**src/rtl/scrub_ctrl_if.sv**
```systemverilog
// Host request/response and single-port RAM command bundle for scrub_ctrl.
// slave = controller view, master = host plus RAM view.
interface scrub_ctrl_if #(
  parameter int ADDR_W = 4
);
  logic              host_req;
  logic              host_we;
  logic [ADDR_W-1:0] host_addr;
  logic [9:0]        host_wdata;
  logic              host_gnt;
  logic              host_rvalid;
  logic [9:0]        host_rdata;
  logic [ADDR_W-1:0] ram_addr;
  logic [9:0]        ram_wr_data;
  logic              ram_rd_en;
  logic              ram_wr_en;
  logic [9:0]        ram_rd_data;

  modport slave (
    input  host_req, host_we, host_addr, host_wdata, ram_rd_data,
    output host_gnt, host_rvalid, host_rdata, ram_addr, ram_wr_data, ram_rd_en, ram_wr_en
  );

  modport master (
    output host_req, host_we, host_addr, host_wdata, ram_rd_data,
    input  host_gnt, host_rvalid, host_rdata, ram_addr, ram_wr_data, ram_rd_en, ram_wr_en
  );
endinterface

```
**src/rtl/scrub_ctrl.sv**
```systemverilog
// Scrubber for a small RAM: periodic golden-pattern walk with rewrite of bad words; RAM commands are combinational.
// The host always wins the single RAM port; the scrub step stalls on contention, except CMP, which needs no port slot.
module scrub_ctrl #(
  parameter int         NUM_WORDS      = 4,
  parameter int         ADDR_W         = 4,
  parameter int         SCRUB_INTERVAL = 1024,
  parameter logic [9:0] GOLD_EVEN      = 10'h3FF,
  parameter logic [9:0] GOLD_ODD       = 10'h000,
  parameter int         CNT_W          = 8
) (
  input  logic             clk,
  input  logic             rst_n,
  input  logic             scrub_en,
  input  logic             scrub_force,
  scrub_ctrl_if.slave      bus,
  output logic [CNT_W-1:0] err_cnt,
  output logic             scrub_busy,
  output logic             scrub_done
);

  localparam int                IW      = $clog2(SCRUB_INTERVAL);
  localparam logic [IW-1:0]     IV_LAST = IW'(SCRUB_INTERVAL - 1);
  localparam logic [ADDR_W-1:0] A_LAST  = ADDR_W'(NUM_WORDS - 1);

  typedef enum logic [1:0] {S_IDLE, S_RD, S_CMP, S_WR} state_e;

  state_e            state_q, state_d;
  logic [ADDR_W-1:0] addr_q, addr_d;
  logic [IW-1:0]     ivl_q, ivl_d;
  logic [CNT_W-1:0]  err_q, err_d;
  logic              mism_q, mism_d;
  logic              done_q, done_d;
  logic              rvalid_q, rvalid_d;

  function automatic logic [9:0] golden(input logic [ADDR_W-1:0] a);
    return a[0] ? GOLD_ODD : GOLD_EVEN;
  endfunction

  always_ff @(posedge clk or negedge rst_n) begin
    if (!rst_n) begin
      state_q  <= S_IDLE;
      addr_q   <= '0;
      ivl_q    <= '0;
      err_q    <= '0;
      mism_q   <= 1'b0;
      done_q   <= 1'b0;
      rvalid_q <= 1'b0;
    end else begin
      state_q  <= state_d;
      addr_q   <= addr_d;
      ivl_q    <= ivl_d;
      err_q    <= err_d;
      mism_q   <= mism_d;
      done_q   <= done_d;
      rvalid_q <= rvalid_d;
    end
  end

  always_comb begin
    state_d  = state_q;
    addr_d   = addr_q;
    ivl_d    = ivl_q;
    err_d    = err_q;
    mism_d   = mism_q;
    done_d   = 1'b0;
    rvalid_d = bus.host_req & ~bus.host_we;
    case (state_q)
      S_IDLE: begin
        // A host access in IDLE freezes the interval count so a due pass starts right after it.
        if (!scrub_en)          ivl_d = '0;
        else if (!bus.host_req) ivl_d = ivl_q + IW'(1);
        if (!bus.host_req && ((scrub_en && ivl_q == IV_LAST) || scrub_force)) begin
          state_d = S_RD;
          addr_d  = '0;
          ivl_d   = '0;
        end
      end
      S_RD: begin
        if (!bus.host_req) state_d = S_CMP;
      end
      S_CMP: begin
        mism_d = (bus.ram_rd_data != golden(addr_q));
        if (mism_d) begin
          state_d = S_WR;
        end else if (addr_q == A_LAST) begin
          state_d = S_IDLE;
          done_d  = 1'b1;
        end else begin
          state_d = S_RD;
          addr_d  = addr_q + ADDR_W'(1);
        end
      end
      S_WR: begin
        if (!bus.host_req) begin
          if (mism_q && err_q != '1) err_d = err_q + CNT_W'(1);
          mism_d = 1'b0;
          if (addr_q == A_LAST) begin
            state_d = S_IDLE;
            done_d  = 1'b1;
          end else begin
            state_d = S_RD;
            addr_d  = addr_q + ADDR_W'(1);
          end
        end
      end
      default: state_d = S_IDLE;
    endcase
  end

  always_comb begin
    bus.host_gnt    = 1'b0;
    bus.ram_addr    = '0;
    bus.ram_wr_data = '0;
    bus.ram_rd_en   = 1'b0;
    bus.ram_wr_en   = 1'b0;
    if (rst_n) begin
      if (bus.host_req) begin
        bus.host_gnt = 1'b1;
        bus.ram_addr = bus.host_addr;
        if (bus.host_we) begin
          bus.ram_wr_en   = 1'b1;
          bus.ram_wr_data = bus.host_wdata;
        end else begin
          bus.ram_rd_en = 1'b1;
        end
      end else begin
        case (state_q)
          S_RD: begin
            bus.ram_rd_en = 1'b1;
            bus.ram_addr  = addr_q;
          end
          S_WR: begin
            bus.ram_wr_en   = 1'b1;
            bus.ram_addr    = addr_q;
            bus.ram_wr_data = golden(addr_q);
          end
          default: ;
        endcase
      end
    end
  end

  assign bus.host_rvalid = rvalid_q;
  assign bus.host_rdata  = bus.ram_rd_data;
  assign err_cnt         = err_q;
  assign scrub_busy      = (state_q != S_IDLE);
  assign scrub_done      = done_q;

endmodule

```
**src/flat_wrapper.sv**
```systemverilog
// flat-port wrapper written by rule: the top's interface ports become plain ports
module scrub_ctrl_flat 
#(
  parameter int         NUM_WORDS      = 4,
  parameter int         ADDR_W         = 4,
  parameter int         SCRUB_INTERVAL = 1024,
  parameter logic [9:0] GOLD_EVEN      = 10'h3FF,
  parameter logic [9:0] GOLD_ODD       = 10'h000,
  parameter int         CNT_W          = 8
)
  (clk, rst_n, scrub_en, scrub_force, err_cnt, scrub_busy, scrub_done, bus_host_req, bus_host_we, bus_host_addr, bus_host_wdata, bus_ram_rd_data, bus_host_gnt, bus_host_rvalid, bus_host_rdata, bus_ram_addr, bus_ram_wr_data, bus_ram_rd_en, bus_ram_wr_en);
  scrub_ctrl_if #(.ADDR_W(ADDR_W)) bus_i ();
  input  logic clk;
  input  logic rst_n;
  input  logic scrub_en;
  input  logic scrub_force;
  output logic [CNT_W-1:0] err_cnt;
  output logic scrub_busy;
  output logic scrub_done;
  input wire logic [$bits(bus_i.host_req)-1:0] bus_host_req;
  input wire logic [$bits(bus_i.host_we)-1:0] bus_host_we;
  input wire logic [$bits(bus_i.host_addr)-1:0] bus_host_addr;
  input wire logic [$bits(bus_i.host_wdata)-1:0] bus_host_wdata;
  input wire logic [$bits(bus_i.ram_rd_data)-1:0] bus_ram_rd_data;
  output wire logic [$bits(bus_i.host_gnt)-1:0] bus_host_gnt;
  output wire logic [$bits(bus_i.host_rvalid)-1:0] bus_host_rvalid;
  output wire logic [$bits(bus_i.host_rdata)-1:0] bus_host_rdata;
  output wire logic [$bits(bus_i.ram_addr)-1:0] bus_ram_addr;
  output wire logic [$bits(bus_i.ram_wr_data)-1:0] bus_ram_wr_data;
  output wire logic [$bits(bus_i.ram_rd_en)-1:0] bus_ram_rd_en;
  output wire logic [$bits(bus_i.ram_wr_en)-1:0] bus_ram_wr_en;
  assign bus_i.host_req = bus_host_req;
  assign bus_i.host_we = bus_host_we;
  assign bus_i.host_addr = bus_host_addr;
  assign bus_i.host_wdata = bus_host_wdata;
  assign bus_i.ram_rd_data = bus_ram_rd_data;
  assign bus_host_gnt = bus_i.host_gnt;
  assign bus_host_rvalid = bus_i.host_rvalid;
  assign bus_host_rdata = bus_i.host_rdata;
  assign bus_ram_addr = bus_i.ram_addr;
  assign bus_ram_wr_data = bus_i.ram_wr_data;
  assign bus_ram_rd_en = bus_i.ram_rd_en;
  assign bus_ram_wr_en = bus_i.ram_wr_en;
  scrub_ctrl #(.NUM_WORDS(NUM_WORDS), .ADDR_W(ADDR_W), .SCRUB_INTERVAL(SCRUB_INTERVAL), .GOLD_EVEN(GOLD_EVEN), .GOLD_ODD(GOLD_ODD), .CNT_W(CNT_W)) u_core (.clk(clk), .rst_n(rst_n), .scrub_en(scrub_en), .scrub_force(scrub_force), .bus(bus_i), .err_cnt(err_cnt), .scrub_busy(scrub_busy), .scrub_done(scrub_done));
endmodule
```
**config.mk**
```make
export PLATFORM = ihp-sg13g2
export DESIGN_NAME = scrub_ctrl_flat
export DESIGN_NICKNAME = d
export VERILOG_FILES = /design/src/rtl/scrub_ctrl_if.sv /design/src/rtl/scrub_ctrl.sv /design/src/flat_wrapper.sv
export SDC_FILE = /design/constraint.sdc
export NUM_CORES = 1
export LEC_CHECK = 0
export BUFFER_PORTS_ARGS = -buffer_cell sg13g2_buf_2
export CORE_ASPECT_RATIO = 0.6
export CORE_MARGIN = 20
export CORE_UTILIZATION = 45
export DETAILED_ROUTE_END_ITERATION = 8
export GPL_TIMING_DRIVEN = 0
export PLACE_DENSITY_LB_ADDON = 0.15
export SLEW_MARGIN = 20
export SYNTH_ARGS = -nofsm -noshare
export SYNTH_HDL_FRONTEND = slang
export SYNTH_SLANG_ARGS = --single-unit
```
**constraint.sdc**
```tcl
create_clock -name clk -period 1.05 [get_ports clk]
set_input_delay 0.21 -clock clk [delete_from_list [all_inputs] [get_ports clk]]
set_output_delay 0.21 -clock clk [all_outputs]
set_load 0.005 [all_outputs]
```
==> impl_results.md, run 1 <==
- Critical path launch point type: register
- CTS tree: done
- Cells after Synth: 200
- Starting Density: 47.4%
- DR vias/cell: 5.79
- Initial antenna violation count: 0
- Clock sink count: 27
- Die area: 15100 um2
- # diodes: 0
- Clock power share: 9.8%
- Syn_area_per_cell: 15.1 um2
- Die W: 146 um
- Post-route cell area: 4580 um2
- Sequential-to-total area share from yosys stat: 43.7%
- Share of the synthesized area in the top cell type: 43.7%
- GR Util Metal3: 12.0%
- Synth cell count leaders: 27 x dfrbpq_1, 16 x nor2b_1, 15 x a21oi_1
- Routed wire per std cell: 25.3 um
- Crit path max fanout: 8
- DRC violation total after the first TritonRoute iteration: 145
- Most frequent CP cell: buf_8
- CTS buffer count: 5
- Top cells by area, synth: dfrbpq_1 44%, nor2b_1 4.8%, a21oi_1 4.5%
- Post-synth top area cell: dfrbpq_1
- GR Layer Usage Metal4: 0%
- HP Class: primary input to register
- CP Class: register to output pin
- FF+latch count, synth: 27
- Cell chain of the critical path: buf_8 -> buf_16 -> and2_2 -> nor2b_2 -> buf_8 -> a21oi_2 -> nor2b_1 -> buf_2
- I/O pin total: 68
- Final Hold Fails: 0
- Part of the power in registers: 45.7%
- H-tree Lvls: 2
- Final min period: 1.32 ns
- Critical Path Slowest Stage Cell: dfrbpq_2
- DRT antenna net count: 0
- CP peak stage delay: 0.21 ns
- Unrepaired setup endpoints after global routing: yes
- Die Y-Extent: 104 um
- Drt total wl: 8.26 mm
- Layout net count: 357
- RePlAce Congestion: 0.497
- Static leakage: 151 nW
- Most frequent cell after synthesis: dfrbpq_1
- Final setup fails: 42
- Post-synthesis cell type count: 32
- CP top delay family: buffers and inverters
- WP data arrival: 1.11 ns
- Outcome: complete, but fails checks
- First-pass DRT Iterations: 4
- Worst-Skew Late Latency: 0.20 ns
- Global-route Metal2 utilization: 18.4%
- Share of layout cells above drive strength 1: 42.3%
- FMAX: 760 MHz
- Slew margin rel.: 91.0%
- GRT Util Overall: 7.39%
- P_sw: 1.15 mW
- Clk slew on worst S/H paths: 0.06 ns
- Syn. warnings: 1
- Sw frac: 27.5%
- Vias in the first global route: 1903
- Post-placement setup slack: -0.604 ns
- Dpl cells: 278
- Internal Pwr Total: 3.02 mW
- Failing checks: negative setup slack
- Vias: 1888
- Total gr overflow: 0
- Max Slew Vio Count: 0
- Post-DP HPWL: 5.67 mm
- Port bufs: 67
- Final period util: 125%
- Max-fanout violation count: 0
- Setup ws final: -0.266 ns
- Max-cap violations: 0
- CTS max path bufs: 2
- Worst endpoint required time: 0.84 ns
- Slew at the pin with the worst max-slew slack: 0.225 ns
- Endpoint class of the critical path: output pin
- Combinational fraction of design power: 44.5%
- Core area: 6390 um2
- CP bufs+invs: 4
- CTS Root Cell: buf_4
- Std cell rows: 16
- Setup Skew: 0.00756 ns
- Largest net degree at the start of global routing: 9
- Netlist Area Pre-Place: 3030 um2
- Worst IR Drop VDD: 9360 uV
- Area grow syn2layout: 51.3%
- Fin cells: 326
- Syn nets: 230
- Most used DFF post-synth: dfrbpq_1
- Gr busiest metal: Metal2
- Power per Cell Area: 909 nW/um2
- First-pass GRT wire length: 12.7 mm
- Final routed DRC violation total: 0
- Placed cell area: 3720 um2
- # Taps: 0
## repair_timing
item,in CTS,in global routing
hold buffers,0,0
setup buffers,38,8
endpoints found under the setup margin,39,42
pin swaps,23,20
gates resized for setup,58,20
## metal layers
metal / up-vias / wire length, um
Metal4: 0 / 197
Metal2: 898 / 4510
Metal5: - / 0
Metal3: 32 / 3560
Metal1: 958 / -
## through the flow
| step | hold WS (ns) | utilization (%) | power [mW] | TNS (ns) |
|---|---|---|---|---|
| 3_5_place_dp | 0.276 | 58.2 | 2.92 | -11.44 |
| 5_1_grt | 0.150 | 71.8 | 4.37 | -10.11 |
| 2_1_floorplan | 0.262 | - | 2.52 | 0 |
| 3_3_place_gp | 0.275 | 56.9 | 2.89 | -5.40 |
| 4_1_cts | 0.157 | 69.9 | 4.00 | -5.36 |
| 6_report | 0.172 | 71.8 | 4.17 | -7.32 |
## state kept, by name (all words and copies together), names as in the netlist
register,count
u_core.ivl_q,10
u_core.err_cnt,8
u_core.addr_q,4
u_core.state_q,2
u_core.bus.host_rvalid,1
u_core.mism_q,1
u_core.scrub_done,1
## layout make-up
type,count,area (um2)
Fill cell,293,1800
Multi-Input combinational cell,148,1620
Timing Repair Buffer,121,1340
Sequential cell,27,1330
Buffer,15,160
Clock buffer,5,72.6
Inverter,9,54.4
Clock inverter,1,5.44
## worst paths after layout
path	cells after the start	endpoint	slack, ns	startpoint
min in group asynchronous	2	u_core.state_q[1]	0.37	rst_n
max	8	bus_ram_wr_data[8]	-0.27	u_core.state_q[1]
max in group asynchronous	3	u_core.err_cnt[7]	0.37	rst_n
min reg2reg	1	u_core.err_cnt[3]	0.30	u_core.err_cnt[3]
min	2	u_core.bus.host_rvalid	0.17	bus_host_we
max reg2reg	8	u_core.addr_q[0]	-0.24	u_core.state_q[0]
## cells by family after synthesis
logic type | after synthesis | synth area share, %
buffers and inverters | 25 | 7.01
xor gates and xnor gates | 14 | 6.71
AOI/OAI and AO/OA | 32 | 10.6
muxes | 1 | 0.599
and+or+nand+nor | 101 | 31.4
DFF | 27 | 43.7
## power groups by stage
stage                     registers [mW]  logic, mW  clock network (mW)
after detailed placement            1.91       1.01                   0
after CTS                           1.90       1.69               0.414
after global placement              1.91      0.975                   0
after floorplan                     1.87      0.645                   0
final                               1.90       1.85               0.409
after global routing                1.92       2.00               0.450
## layout by cell type (no fill, tap or decap), drive strengths merged, types with 4 or more instances in the layout
master / instances
a21oi: 17
nor2b: 18
inv: 10
xor2: 6
dfrbpq: 27
nand4: 8
nor2: 15
and2: 7
buf: 141
nand2b: 4
nor3: 9
nand3: 13
a22oi: 4
xnor2: 8
nand2: 14
o21ai: 8
Note: power is estimated with default switching activity, not from simulation.
==> run 2: changes to the inputs <==
Clock period 1.05 ns to 1.5 ns, I/O delays scaled along.
==> impl_results.md, run 2 (same netlist as run 1, synthesis figures left out) <==
- Power per Cell Area: 610 nW/um2 (-33%)
- Core area: 6390 um2 (unchanged)
- Metal2 wire length: 3.66 mm (-19%)
- Worst endpoint required time: 1.20 ns (+0.36 ns)
- First-pass DRT Iterations: 4 (unchanged)
- Slew margin rel.: 87.8% (-3.2 points)
- CP Class: primary input to output pin
- Clock power share: 11.7% (+1.9 points)
- P_sw: 0.633 mW (-45%)
- Routed Metal4 length: 45 um (-77%)
- Final min period: 1.43 ns
- Most frequent cells in the layout: 68 x buf_2, 25 x dfrbpq_1, 22 x buf_1
- DRT antenna net count: 0 (unchanged)
- Outcome: complete, no violations
- Worst-Skew Late Latency: 0.19 ns (about the same)
- Unrepaired setup endpoints after global routing: no
- Post-placement setup slack: -0.348 ns (+0.256 ns)
- Post-DP HPWL: 5.74 mm (+1.1%)
- FMAX: 699 MHz
- Part of the power in registers: 55.8% (+10 points)
- RePlAce Congestion: 0.494 (-0.72%)
- Post-route cell area: 3900 um2 (-15%)
- Internal Pwr Total: 1.75 mW (-42%)
- Sw frac: 26.6% (-0.93 points)
- Worst reg2reg path depth: 7 (-1)
- Crit Reg-Reg Startpoint: u_core.addr_q[0]
- First-pass GRT wire length: 11.0 mm (-13%)
- Hold path startpoint: bus_host_we
- CP peak stage delay: 0.13 ns (-0.08 ns)
- CTS max path bufs: 2 (unchanged)
- Vias in the first global route: 1721 (-9.6%)
- Worst Setup SP: bus_host_req
- CP bufs+invs: 5 (+1)
- R2R Setup Slk: 0.18 ns (+0.42 ns)
- Static leakage: 177 nW (+17%)
- Setup Skew: 0.00418 ns (-0.00338 ns)
- # diodes: 0 (unchanged)
- Post-CTS Hold Fix Bufs: 0 (unchanged)
- Dpl cells: 279 (+0.36%)
- Fill cells: 363 (+24%)
- Max Slew Vio Count: 0 (unchanged)
- Vias: 1611 (-15%)
- Combinational fraction of design power: 32.5% (-12 points)
- I/O pin total: 68 (unchanged)
- Max-fanout violation count: 0 (unchanged)
- DR vias/cell: 5.57 (-3.7%)
- Most frequent CP cell: buf_8
- Final Hold Fails: 0 (unchanged)
- WP data arrival: 1.13 ns (+0.02 ns)
- Port bufs: 67 (unchanged)
- Final routed DRC violation total: 0 (unchanged)
- Cell chain of the critical path: buf_4 -> buf_8 -> buf_8 -> nor2b_2 -> and2_2 -> nor2b_2 -> buf_8 -> a21oi_1 -> nor2b_1 -> buf_2
- Area grow syn2layout: 28.8%
- Slew at the pin with the worst max-slew slack: 0.306 ns (+0.0809 ns)
- Die area: 15100 um2 (unchanged)
- Fin util: 61.1% (-11 points)
- Share of layout cells above drive strength 1: 32.2% (-10 points)
- GRT Util Overall: 6.33% (-1.1 points)
- Std cell rows: 16 (unchanged)
- Overall power: 2.38 mW (-43%)
- Most common cell after layout, fill and taps aside: buf_2
- CTS Root Cell: buf_4
- Worst R2R End: u_core.addr_q[0]
- Critical Path Stages: 10 (+2)
- Max-cap violations: 0 (unchanged)
- Critical path launch point type: primary input
- Largest register FFs: 10 (unchanged)
- Endpoint class of the critical path: output pin
- Routed wire per std cell: 23.9 um (-5.5%)
- Crit path capture: bus_ram_wr_data[1]
- Die Y-Extent: 104 um (unchanged)
- CTS tree: done
- Drt total wl: 6.92 mm (-16%)
- Worst IR Drop VDD: 5180 uV (-45%)
- # Taps: 0 (unchanged)
- Largest net degree at the start of global routing: 9 (unchanged)
- Fin cells: 289 (-11%)
- Clk slew on worst S/H paths: 0.05 ns (about the same)
- Crit path max fanout: 8 (unchanged)
- Final setup fails: 0 (-100%)
- Initial antenna violation count: 0 (unchanged)
- DRC violation total after the first TritonRoute iteration: 61 (-58%)
- Setup ws final: 0.0702 ns (+0.336 ns)
- Critical Path Slowest Stage Cell: nor2b_2
- Top reg by flops: u_core.ivl_q
- Layout net count: 320 (-10%)
- CP top delay family: buffers and inverters
- H-tree Lvls: 2 (unchanged)
- Starting Density: 47.4% (unchanged)
- Die W: 146 um (unchanged)
- Total gr overflow: 0 (unchanged)
- HP Class: primary input to register
- Placed cell area: 3720 um2 (+0.20%)
- CTS buffer count: 5 (unchanged)
- Clock sink count: 27 (unchanged)
- Final period util: 95.3%
- Metal3 routed WL: 3.20 mm (-9.9%)
-- run 2: metal layers --
layer,GRT usage [%],vias up,share of wire [%]
Metal5,0,-,0.12
Metal2,15.1,712,53
Metal1,-,885,-
Metal3,10.8,12,46
Metal4,0,2,0.65
-- run 2: timing repair --
item	4_1_cts	5_1_grt
resized for setup	9	8
pin swaps	0	1
setup endpoints to repair	11	11
setup buffers	2	2
-- run 2: worst min-delay path by stage --
| stage | end | slack, ns | cells after the start |
|---|---|---|---|
| after floorplan | u_core.ivl_q[9] | 0.26 | 2 |
| after global placement | u_core.ivl_q[9] | 0.27 | 2 |
| after detailed placement | u_core.ivl_q[9] | 0.28 | 2 |
| after CTS | u_core.bus.host_rvalid | 0.24 | 2 |
| after global routing | u_core.bus.host_rvalid | 0.24 | 2 |
| final | u_core.bus.host_rvalid | 0.25 | 2 |
-- run 2: final cells by class --
class	instances	area [um2]	area share, %
repair buffers	83	789	20.2
multi-input cells	148	1500	38.3
clock inverters	1	5.44	0.140
plain buffers	16	163	4.19
inverters	9	49.0	1.26
clock buffers	5	72.6	1.86
flip-flops and latches	27	1330	34.0
-- run 2: worst reg2reg max path: stages (launching register included) --
cell	delay [ns]
dfrbpq_1	0.20
buf_8	0.08
buf_1	0.15
nor2b_1	0.14
and4_1	0.17
or4_2	0.13
nand3_1	0.17
mux2_1	0.18
-- run 2: power groups by stage --
stage	Combinational (mW)	Sequential (mW)	Clock [mW]
2_1_floorplan	0.451	1.31	0
3_3_place_gp	0.682	1.34	0
3_5_place_dp	0.706	1.34	0
4_1_cts	0.744	1.32	0.295
5_1_grt	0.855	1.35	0.316
6_report	0.774	1.33	0.277
-- run 2: per-stage QoR --
stage / setup TNS, ns / hold WS [ns]
after global placement: -0.210 / 0.273
after global routing: 0 / 0.243
after floorplan: 0 / 0.262
final: 0 / 0.246
after detailed placement: -3.17 / 0.276
after CTS: 0 / 0.243
==> run 3: changes to the inputs <==
Settings changed: CORE_ASPECT_RATIO 0.6 to unset, CORE_UTILIZATION 45 to 51.
==> impl_results.md, run 3 (same netlist as run 1, synthesis figures left out) <==
- Routed wire per std cell: 23.7 um (-1.0%)
- Static leakage: 124 nW (-30%)
- GRT Util Overall: 6.98% (+0.65 points)
- Initial antenna violation count: 0 (unchanged)
- Max-fanout violation count: 0 (unchanged)
- CTS buffer count: 5 (unchanged)
- Critical path launch point type: primary input
- Most frequent CP cell: buf_8
- Std cell rows: 19 (+3)
- Placed cell area: 3720 um2 (-0.19%)
- WP data arrival: 1.15 ns (+0.02 ns)
- Starting Density: 54.9% (+7.5 points)
- Final Hold Fails: 0 (unchanged)
- Cell chain of the critical path: buf_4 -> buf_8 -> buf_8 -> nor2b_2 -> and2_2 -> nor2b_2 -> buf_8 -> a21oi_1 -> nor2b_1 -> buf_2
- Dpl cells: 278 (-0.36%)
- DRC violation total after the first TritonRoute iteration: 93 (+52%)
- Drt total wl: 6.82 mm (-1.4%)
- Crit path max fanout: 8 (unchanged)
- Slew at the pin with the worst max-slew slack: 0.305 ns (-0.00100 ns)
- Die W: 117 um (-20%)
- H-tree Lvls: 2 (unchanged)
- Core area: 5520 um2 (-14%)
- Most common cell after layout, fill and taps aside: buf_2
- Share of layout cells above drive strength 1: 32.6% (+0.46 points)
- Outcome: complete, no violations
- Clk slew on worst S/H paths: 0.04 ns (about the same)
- CTS Root Cell: buf_4
- Clock sink count: 27 (unchanged)
- Slew margin rel.: 87.8% (about the same)
- DR vias/cell: 5.65 (+1.3%)
- Endpoint class of the critical path: output pin
- Top reg by flops: u_core.ivl_q
- Fill cells: 279 (-23%)
- Worst endpoint required time: 1.20 ns (about the same)
- P_sw: 0.632 mW (-0.23%)
- # diodes: 0 (unchanged)
- # Taps: 0 (unchanged)
- Final setup fails: 0 (unchanged)
- Final min period: 1.45 ns (+0.0164 ns)
- Total gr overflow: 0 (unchanged)
- Largest register FFs: 10 (unchanged)
- Critical Path Slowest Stage Cell: nor2b_2
- Final period util: 96.4% (+1.1 points)
- Worst IR Drop VDD: 5800 uV (+12%)
- Most frequent cells in the layout: 70 x buf_2, 25 x dfrbpq_1, 20 x buf_1
- CP peak stage delay: 0.13 ns (about the same)
- Max-cap violations: 0 (unchanged)
- Setup Skew: 0.00541 ns (+0.00123 ns)
- Sw frac: 26.5% (-0.073 points)
- CP Class: primary input to output pin
- HP Class: primary input to register
- Internal Pwr Total: 1.75 mW (+0.14%)
- Setup Total Neg Slack: 0 ns (unchanged)
- Worst-Skew Late Latency: 0.19 ns (about the same)
- First-pass GRT wire length: 10.8 mm (-1.9%)
- Post-DP HPWL: 5.44 mm (-5.3%)
- Post-CTS Hold Fix Bufs: 0 (unchanged)
- Hold Path Depth: 2 (unchanged)
- Worst reg2reg path depth: 7 (unchanged)
- Post-route cell area: 3890 um2 (-0.28%)
- Layout net count: 319 (-0.31%)
- Overall power: 2.38 mW (about the same)
- RePlAce Congestion: 0.555 (+12%)
- Largest net degree at the start of global routing: 9 (unchanged)
- DRT antenna net count: 0 (unchanged)
- Combinational fraction of design power: 32.4% (about the same)
- Worst Hold Margin: 0.253 ns (+0.00685 ns)
- I/O pin total: 68 (unchanged)
- Die Y-Extent: 117 um (+13%)
- Vias in the first global route: 1602 (-6.9%)
- Final routed DRC violation total: 0 (unchanged)
- Max Slew Vio Count: 0 (unchanged)
- CTS max path bufs: 2 (unchanged)
- Area grow syn2layout: 28.5%
- First-pass DRT Iterations: 4 (unchanged)
- Clock power share: 11.3% (-0.4 points)
- Vias: 1627 (+0.99%)
- Fin cells: 288 (-0.35%)
- Part of the power in registers: 56.2% (+0.4 points)
- FMAX: 691 MHz (-1.1%)
- Port bufs: 67 (unchanged)
- Die area: 13700 um2 (-9.3%)
- CTS tree: done
- Power per Cell Area: 612 nW/um2 (+0.32%)
[run 3: cell type report]
| cell class | instances | area [um2] | share of cell area, % |
|---|---|---|---|
| Clock buffer | 5 | 72.6 | 1.87 |
| Multi-Input combinational cell | 148 | 1500 | 38.4 |
| Sequential cell | 27 | 1330 | 34.1 |
| Timing Repair Buffer | 82 | 778 | 20.0 |
| Inverter | 9 | 49.0 | 1.26 |
| Clock inverter | 1 | 5.44 | 0.140 |
| Buffer | 16 | 163 | 4.20 |
[run 3: layer usage]
layer,global-route usage (%),vias to the layer above,routed length [um]
Metal1,-,879,-
Metal2,19.7,732,4110
Metal3,9.55,16,2640
Metal4,0,0,81
Metal5,0,-,0
[run 3: power by group through the flow]
| stage | Sequential [mW] | Clock, mW | Combinational, mW |
|---|---|---|---|
| floorplan | 1.31 | 0 | 0.451 |
| global placement | 1.34 | 0 | 0.672 |
| detailed placement | 1.35 | 0 | 0.695 |
| CTS | 1.33 | 0.282 | 0.730 |
| global route | 1.36 | 0.307 | 0.849 |
| finish | 1.34 | 0.270 | 0.772 |
[run 3: worst paths after layout]
check,end,from,slack [ns]
max,bus_ram_wr_data[7],bus_host_req,0.05
min,u_core.bus.host_rvalid,bus_host_we,0.25
max reg2reg,u_core.err_cnt[3],u_core.state_q[0],0.18
min reg2reg,u_core.err_cnt[6],u_core.err_cnt[6],0.29
max in group asynchronous,u_core.ivl_q[2],rst_n,0.59
min in group asynchronous,u_core.addr_q[3],rst_n,0.37
[run 3: metrics by stage]
stage,worst slack [ns],util [%]
global route,-0.00448,70.5
detailed placement,-0.287,67.4
floorplan,0.307,-
CTS,0.0130,69.5
finish,0.0538,70.5
global placement,-0.0144,65.9
[run 3: critical path, delay by kind of cell]
kind	cells	cell delay [ns]
AOI/OAI and AO/OA	1	0.03
buffers and inverters	5	0.43
and+or+nand+nor	4	0.39
[run 3: what timing repair did]
action,in CTS,in global routing
endpoints found under the setup margin,12,11
pin swaps,0,1
setup buffers,2,3
hold endpoints to repair,0,0
cloned,0,0
resized for setup,8,8
